$ cat src/rtl/decode_issue_pkg.sv
// Shared decode definitions for the decode/issue stage and the ALU: opcodes,
// ALU function encodings, immediate formats and the issued-operation record.
package decode_issue_pkg;

    localparam logic [6:0] OPC_OP     = 7'b0110011;
    localparam logic [6:0] OPC_OP_IMM = 7'b0010011;
    localparam logic [6:0] OPC_LUI    = 7'b0110111;
    localparam logic [6:0] OPC_AUIPC  = 7'b0010111;

    localparam logic [2:0] F3_ADD  = 3'b000;
    localparam logic [2:0] F3_SLL  = 3'b001;
    localparam logic [2:0] F3_SLT  = 3'b010;
    localparam logic [2:0] F3_SLTU = 3'b011;
    localparam logic [2:0] F3_XOR  = 3'b100;
    localparam logic [2:0] F3_SR   = 3'b101;
    localparam logic [2:0] F3_OR   = 3'b110;
    localparam logic [2:0] F3_AND  = 3'b111;

    typedef enum logic [1:0] {
        IMM_NONE  = 2'd0,
        IMM_I     = 2'd1,
        IMM_SHAMT = 2'd2,
        IMM_U     = 2'd3
    } imm_fmt_e;

    typedef struct packed {
        logic [31:0] a;
        logic [31:0] b;
        logic [2:0]  funct3;
        logic        funct7;
        logic        pc_add;
        logic [4:0]  rd;
    } ex_op_t;

    function automatic logic is_shift(input logic [2:0] funct3);
        return (funct3 == F3_SLL) || (funct3 == F3_SR);
    endfunction

    function automatic logic [31:0] gen_imm(input imm_fmt_e fmt, input logic [31:0] instr);
        logic [31:0] imm;
        case (fmt)
            IMM_I:     imm = {{20{instr[31]}}, instr[31:20]};
            IMM_SHAMT: imm = {27'd0, instr[24:20]};
            IMM_U:     imm = {instr[31:12], 12'd0};
            default:   imm = 32'd0;
        endcase
        return imm;
    endfunction

endpackage

$ cat src/rtl/decode_issue_regfile.sv
// 32x32 register file: two asynchronous read ports, one write port, x0 reads 0.
module regfile (
    input  logic        clk_i,
    input  logic        rst_ni,
    input  logic [4:0]  ra1_i,
    output logic [31:0] rd1_o,
    input  logic [4:0]  ra2_i,
    output logic [31:0] rd2_o,
    input  logic        we_i,
    input  logic [4:0]  wa_i,
    input  logic [31:0] wd_i
);

    logic [31:0] regs_q [0:31];

    assign rd1_o = (ra1_i == 5'd0) ? 32'd0 : regs_q[ra1_i];
    assign rd2_o = (ra2_i == 5'd0) ? 32'd0 : regs_q[ra2_i];

    // Register storage; writes to x0 are dropped so it stays zero.
    always_ff @(posedge clk_i or negedge rst_ni) begin
        if (!rst_ni) begin
            for (int i = 0; i < 32; i++) begin
                regs_q[i] <= 32'd0;
            end
        end else if (we_i && (wa_i != 5'd0)) begin
            regs_q[wa_i] <= wd_i;
        end else begin
            regs_q[0] <= 32'd0;
        end
    end

endmodule

$ cat src/rtl/decode_issue.sv
// Decode/issue stage: decodes RV32 ALU instructions, tracks pending
// destinations, optionally bypasses writeback data and registers the ALU operation.
module decode_issue
    import decode_issue_pkg::*;
#(
    parameter bit FWD_EN = 1'b1
) (
    input  logic        clk_i,
    input  logic        rst_ni,
    input  logic        instr_valid_i,
    output logic        instr_ready_o,
    input  logic [31:0] instr_i,
    input  logic [31:0] pc_i,
    output logic        ex_valid_o,
    input  logic        ex_ready_i,
    output logic [31:0] a_o,
    output logic [31:0] b_o,
    output logic [2:0]  funct3_o,
    output logic        funct7_o,
    output logic        pc_add_o,
    output logic [4:0]  rd_o,
    input  logic        wb_valid_i,
    input  logic [4:0]  wb_rd_i,
    input  logic [31:0] wb_data_i,
    output logic        illegal_o
);

    logic [6:0]  opcode_s;
    logic [4:0]  rd_s;
    logic [4:0]  rs1_s;
    logic [4:0]  rs2_s;
    logic [2:0]  funct3_s;
    logic [31:0] rf_rd1_s;
    logic [31:0] rf_rd2_s;
    logic [31:0] rs1_val_s;
    logic [31:0] rs2_val_s;
    logic        fwd1_s;
    logic        fwd2_s;
    logic        use_rs1_s;
    logic        use_rs2_s;
    logic        legal_s;
    logic        hazard_s;
    logic        accept_s;
    imm_fmt_e    imm_fmt_s;
    ex_op_t      op_s;

    ex_op_t      op_d, op_q;
    logic        ex_valid_d, ex_valid_q;
    logic        illegal_d, illegal_q;
    logic [31:0] pend_d, pend_q;

    assign opcode_s = instr_i[6:0];
    assign rd_s     = instr_i[11:7];
    assign funct3_s = instr_i[14:12];
    assign rs1_s    = instr_i[19:15];
    assign rs2_s    = instr_i[24:20];

    regfile u_regfile (
        .clk_i (clk_i),
        .rst_ni(rst_ni),
        .ra1_i (rs1_s),
        .rd1_o (rf_rd1_s),
        .ra2_i (rs2_s),
        .rd2_o (rf_rd2_s),
        .we_i  (wb_valid_i),
        .wa_i  (wb_rd_i),
        .wd_i  (wb_data_i)
    );

    // Opcode classification: legality, used sources and immediate format.
    always_comb begin
        legal_s   = 1'b0;
        use_rs1_s = 1'b1;
        use_rs2_s = 1'b0;
        imm_fmt_s = IMM_NONE;
        case (opcode_s)
            OPC_OP: begin
                legal_s   = 1'b1;
                use_rs2_s = 1'b1;
            end
            OPC_OP_IMM: begin
                legal_s   = 1'b1;
                imm_fmt_s = is_shift(funct3_s) ? IMM_SHAMT : IMM_I;
            end
            OPC_LUI, OPC_AUIPC: begin
                legal_s   = 1'b1;
                use_rs1_s = 1'b0;
                imm_fmt_s = IMM_U;
            end
            default: begin
                legal_s = 1'b0;
            end
        endcase
    end

    // A same-cycle writeback to a source overrides both the stale register and its pending bit.
    assign fwd1_s = FWD_EN && wb_valid_i && (wb_rd_i == rs1_s) && (rs1_s != 5'd0);
    assign fwd2_s = FWD_EN && wb_valid_i && (wb_rd_i == rs2_s) && (rs2_s != 5'd0);

    assign rs1_val_s = fwd1_s ? wb_data_i : rf_rd1_s;
    assign rs2_val_s = fwd2_s ? wb_data_i : rf_rd2_s;

    assign hazard_s = (use_rs1_s && pend_q[rs1_s] && !fwd1_s) ||
                      (use_rs2_s && pend_q[rs2_s] && !fwd2_s);

    assign instr_ready_o = (!ex_valid_q || ex_ready_i) && !hazard_s;
    assign accept_s      = instr_valid_i && instr_ready_o;

    // Operand and ALU-control formation for the offered instruction.
    always_comb begin
        op_s.a      = rs1_val_s;
        op_s.b      = gen_imm(imm_fmt_s, instr_i);
        op_s.funct3 = funct3_s;
        op_s.funct7 = 1'b1;
        op_s.pc_add = 1'b0;
        op_s.rd     = rd_s;
        case (opcode_s)
            OPC_OP: begin
                op_s.b      = is_shift(funct3_s) ? {27'd0, rs2_val_s[4:0]} : rs2_val_s;
                op_s.funct7 = ~instr_i[30];
            end
            OPC_OP_IMM: begin
                if (is_shift(funct3_s)) begin
                    op_s.funct7 = ~instr_i[30];
                end else begin
                    op_s.funct7 = 1'b1;
                end
            end
            OPC_LUI: begin
                op_s.a      = 32'd0;
                op_s.funct3 = F3_ADD;
            end
            OPC_AUIPC: begin
                op_s.a      = pc_i;
                op_s.funct3 = F3_ADD;
                op_s.pc_add = 1'b1;
            end
            default: begin
                op_s.pc_add = 1'b0;
            end
        endcase
    end

    // Next state of the issue register, illegal pulse and pending mask (issue beats writeback).
    always_comb begin
        op_d       = op_q;
        ex_valid_d = ex_valid_q;
        illegal_d  = 1'b0;
        pend_d     = pend_q;
        if (wb_valid_i) begin
            pend_d[wb_rd_i] = 1'b0;
        end else begin
            pend_d = pend_q;
        end
        if (accept_s) begin
            if (legal_s) begin
                op_d         = op_s;
                ex_valid_d   = 1'b1;
                pend_d[rd_s] = 1'b1;
            end else begin
                ex_valid_d = 1'b0;
                illegal_d  = 1'b1;
            end
        end else if (ex_ready_i) begin
            ex_valid_d = 1'b0;
        end else begin
            ex_valid_d = ex_valid_q;
        end
        pend_d[0] = 1'b0;
    end

    // State registers.
    always_ff @(posedge clk_i or negedge rst_ni) begin
        if (!rst_ni) begin
            op_q       <= '0;
            ex_valid_q <= 1'b0;
            illegal_q  <= 1'b0;
            pend_q     <= 32'd0;
        end else begin
            op_q       <= op_d;
            ex_valid_q <= ex_valid_d;
            illegal_q  <= illegal_d;
            pend_q     <= pend_d;
        end
    end

    assign ex_valid_o = ex_valid_q;
    assign illegal_o  = illegal_q;
    assign a_o        = op_q.a;
    assign b_o        = op_q.b;
    assign funct3_o   = op_q.funct3;
    assign funct7_o   = op_q.funct7;
    assign pc_add_o   = op_q.pc_add;
    assign rd_o       = op_q.rd;

endmodule

$ cat config.mk
export PLATFORM = asap7
export DESIGN_NAME = decode_issue
export DESIGN_NICKNAME = d
export VERILOG_FILES = /design/src/rtl/decode_issue_pkg.sv /design/src/rtl/decode_issue_regfile.sv /design/src/rtl/decode_issue.sv
export SDC_FILE = /design/constraint.sdc
export NUM_CORES = 2
export LEC_CHECK = 0
export BUFFER_PORTS_ARGS = -buffer_cell BUFx2_ASAP7_75t_R
export CAP_MARGIN = 20
export CORE_MARGIN = 2.5
export CORE_UTILIZATION = 35
export CORNER = WC
export DETAILED_ROUTE_END_ITERATION = 8
export GPL_ROUTABILITY_DRIVEN = 0
export GPL_TIMING_DRIVEN = 0
export PLACE_DENSITY = 0.53
export SLEW_MARGIN = 20
export SYNTH_ARGS = -nofsm -noshare
export SYNTH_HDL_FRONTEND = slang
export SYNTH_SLANG_ARGS = --single-unit
export TNS_END_PERCENT = 100
$ cat constraint.sdc
# times in ps, capacitances in fF
create_clock -name clk_i -period 640 [get_ports clk_i]
set_clock_uncertainty 5 [all_clocks]
set_input_delay 32 -clock clk_i [delete_from_list [all_inputs] [get_ports clk_i]]
set_output_delay 32 -clock clk_i [all_outputs]
set_load 1 [all_outputs]
==> impl_metrics.env <==
export IMPL_outcome="complete, but fails checks"
export IMPL_failed_checks="setup timing"
export IMPL_final_hold_viols=0
export IMPL_initial_utilization_pct=35.3
export IMPL_timing_fmax_mhz=1460
export IMPL_cp_end_kind="register"
export IMPL_crit_chain="BUFx3 > BUFx3 > BUFx2 > BUFx2 > BUFx2 > BUFx2 > AO221x1 > AO21x1 > AND4x1 > OR4x1 > OA21x2"
export IMPL_dieArea_um2=3420
export IMPL_total_power_uw=5520
export IMPL_critical_path_max_stage_delay_ps=108
export IMPL_final_fill_count=14500
export IMPL_detail_route_first_pass_iterations=6
export IMPL_m4RoutedLength_um=12900
export IMPL_grt_use_total_pct=20.0
export IMPL_grt_pass1_wl_um=73900
export IMPL_power_density_nw_per_um2=4810
export IMPL_cts_tree="built"
export IMPL_clock_buffer_count_from_cts=70
export IMPL_pin_count=183
export IMPL_crit_path_top_delay_cell="BUFx2_ASAP7_75t_R"
export IMPL_final_period_utilization_pct=107
export IMPL_clk_latency_ps=146
export IMPL_worst_endpoint_arrival_ps=783
export IMPL_holdCritPathClass="input port to register"
export IMPL_nNetsFinal=9399
export IMPL_drc=0
export IMPL_synth_cells=7732
export IMPL_max_clock_path_buffers=3
export IMPL_vertical_die_dimension_um=58.5
export IMPL_via_per_inst=10.3
export IMPL_number_of_global_route_vias_before_repair=75600
export IMPL_setup_tns_ps=-2721
export IMPL_max_vdd_ir_drop_uv=3630
export IMPL_area_growth_syn_to_layout_pct=14.3
export IMPL_maxCapViolations=0
export IMPL_vias=102000
export IMPL_period_minus_slack_ps=685
export IMPL_setup_violating_endpoint_count_in_the_final_report=107
export IMPL_post_synthesis_instance_area_um2=1000
export IMPL_stdcell_count=9944
export IMPL_maximum_number_of_pins_on_one_net_before_global_route_repair=58
export IMPL_die_x_um=58.5
export IMPL_floorplan_core_area_um2=2840
export IMPL_clkSinkCount=1099
export IMPL_critical_path_top_cell_by_count="BUFx2_ASAP7_75t_R"
export IMPL_dr_wl_m3_um=25500
export IMPL_globalRouteOverflowTotal=0
export IMPL_cp_data_required_time_ps=738
export IMPL_setup_ws_ps=-45.2
export IMPL_synthDistinctLibCells=39
export IMPL_timing_worst_setup_path_type="input port to register"
export IMPL_start_kind="input port"
export IMPL_detail_route_antenna_nets=0
export IMPL_cellLeakagePower_uw=11.2
export IMPL_ctsHtreeMaxLevel=3
export IMPL_dpl_worst_slack_ps=-204
export IMPL_wirelength_um=60500
export IMPL_crit_fanout=10
export IMPL_post_route_util_pct=40.3
export IMPL_io_buffer_count=171
export IMPL_synth_yosys_seq_area_share_pct=41.6
export IMPL_max_slew_margin_rel_pct=14.6
export IMPL_insertedDiodeCount=0
export IMPL_std_cell_rows=197
export IMPL_routed_top_layer="M7"
export IMPL_detailedPlacementHpwl_um=45700
export IMPL_placed_cells=9629
export IMPL_timing_final_max_slew_violations=0
export IMPL_synth_seq_cells=1099
export IMPL_drt_first_iter_violations=3602
export IMPL_buffer_type_at_the_clock_tree_root="BUFx16f_ASAP7_75t_R"
export IMPL_route_layer_m2_wl_um=16700
export IMPL_syn_avg_cell_area_um2=0.130
export IMPL_number_of_warnings_reported_in_the_yosys_synthesis_log=1
export IMPL_clk_pin_slew_ps=22
export IMPL_worst_pin_slew_ps=273
export IMPL_avgRoutedWirePerCell_um=6.09
export IMPL_rsz0062_at_grt="yes"
export IMPL_final_layout_size_suffix_gt1_share_pct=30.7
repair_timing:
| action | CTS | global route |
|---|---|---|
| gates resized for setup | 32 | 58 |
| setup buffers | 1 | 8 |
| cloned | 1 | 1 |
| setup endpoints to repair | 106 | 98 |
| hold endpoints to repair | 906 | 0 |
| hold buffers | 176 | 0 |
| pin swaps | 1 | 22 |
metrics by stage:
step / hold slack, ps / instance area [um2]
CTS: 0.198 / 1140
global route: 8.05 / 1150
finish: 9.74 / 1150
floorplan: -1.25 / 1050
global placement: 77.4 / 1080
detailed placement: 40.3 / 1090
placed cells by master, fill, tap and decap left out, types with 266 or more instances in the layout:
cell	count
TIEHIx1_ASAP7_75t_R	1099
INVx1_ASAP7_75t_R	660
NOR2x1_ASAP7_75t_R	553
NAND2x1_ASAP7_75t_R	921
OA21x2_ASAP7_75t_R	266
DFFASRHQNx1_ASAP7_75t_R	1099
AND2x2_ASAP7_75t_R	301
AND3x1_ASAP7_75t_R	359
OA211x2_ASAP7_75t_R	854
BUFx2_ASAP7_75t_R	1076
AO21x1_ASAP7_75t_R	1232
routing by layer:
layer / vias up / track usage, %
M1: 28700 / -
M2: 56200 / 37.8
M3: 14200 / 36.0
M4: 2779 / 15.7
M5: 353 / 9.93
M6: 27 / 0.182
M7: - / 0.172
cell usage after synthesis, drive strengths merged:
cell       instances  area [um2]
AO33              30        4.37
OR3              231        20.2
AO222              2       0.350
NOR2             555        48.6
OA211            854        99.6
AND3             359        31.4
OR2               34        2.97
TIEHI              1      0.0437
AO221             86        12.5
XNOR2              3       0.481
OR4               89        9.10
NAND3              1       0.160
OA33              41        5.98
XOR2               6       0.962
AO31               1       0.233
INV              661        28.9
NAND2            921        80.6
OAI21             22        2.57
AOI211            10        1.75
BUF              810        59.9
AND4              26        2.65
AOI22              4       0.583
OA21             266        27.1
OAI22              1       0.146
AOI21              8       0.933
AND5               3       0.350
AO32              55        6.42
DFFASRHQN       1099         417
OR5                4       0.467
AO21            1232         108
AOI221             4       0.816
AND2             301        26.3
NOR3               2       0.321
AO22              10        1.31
power breakdown:
group / internal [uW] / switching [uW]
sequential: 1800 / 335
combinational: 779 / 909
clock: 1010 / 679
worst max-delay path, delay by kind of cell:
family / cells / cell delay [ps]
and+or+nand+nor: 2 / 112
buffers and inverters: 6 / 467
AOI/OAI and AO/OA: 3 / 125
cell type report:
| cell class | instances | area, um2 | area share [%] |
|---|---|---|---|
| Clock inverter | 33 | 3.86 | 0.337 |
| Tie cell | 1099 | 48.1 | 4.19 |
| Sequential cell | 1099 | 417 | 36.3 |
| Clock buffer | 97 | 35.6 | 3.11 |
| Tap cell | 593 | 17.3 | 1.51 |
| Buffer | 809 | 61.4 | 5.35 |
| Timing Repair Buffer | 391 | 37.2 | 3.24 |
| Inverter | 661 | 28.9 | 2.52 |
| Multi-Input combinational cell | 5162 | 497 | 43.4 |
path summary, 6_finish.rpt:
check	from	end	slack [ps]	depth (start not counted)
max in group asynchronous	rst_ni	u_regfile.regs_q[136]	61	10
worst max register to register	pend_q[7]	funct7_o	-11	11
worst min register to register	funct3_o[0]	funct3_o[0]	79	1
worst max-delay path	instr_i[15]	a_o[21]	-45	11
worst min-delay path	instr_i[25]	b_o[5]	10	4
min in group asynchronous	rst_ni	u_regfile.regs_q[760]	24	5
flip-flops by register name (all words and copies together) (netlist names):
signal and count:
u_regfile.regs_q 992, a_o 32, b_o 32, pend_q 31
rd_o 5, funct3_o 3, ex_valid_o 1, funct7_o 1
illegal_o 1, pc_add_o 1
cells by family (layout without fill, tap and decap cells):
logic type      Yosys count  after routing  synth area share (%)
flops                  1099           1099                  41.6
other cells               1           1099               0.00436
simple gates           2526           2527                  22.3
buf+inv                1471           1991                  8.86
xor+xnor                  9              9                 0.144
compound gates         2626           2626                  27.2
(Power assumes the default switching activity.)
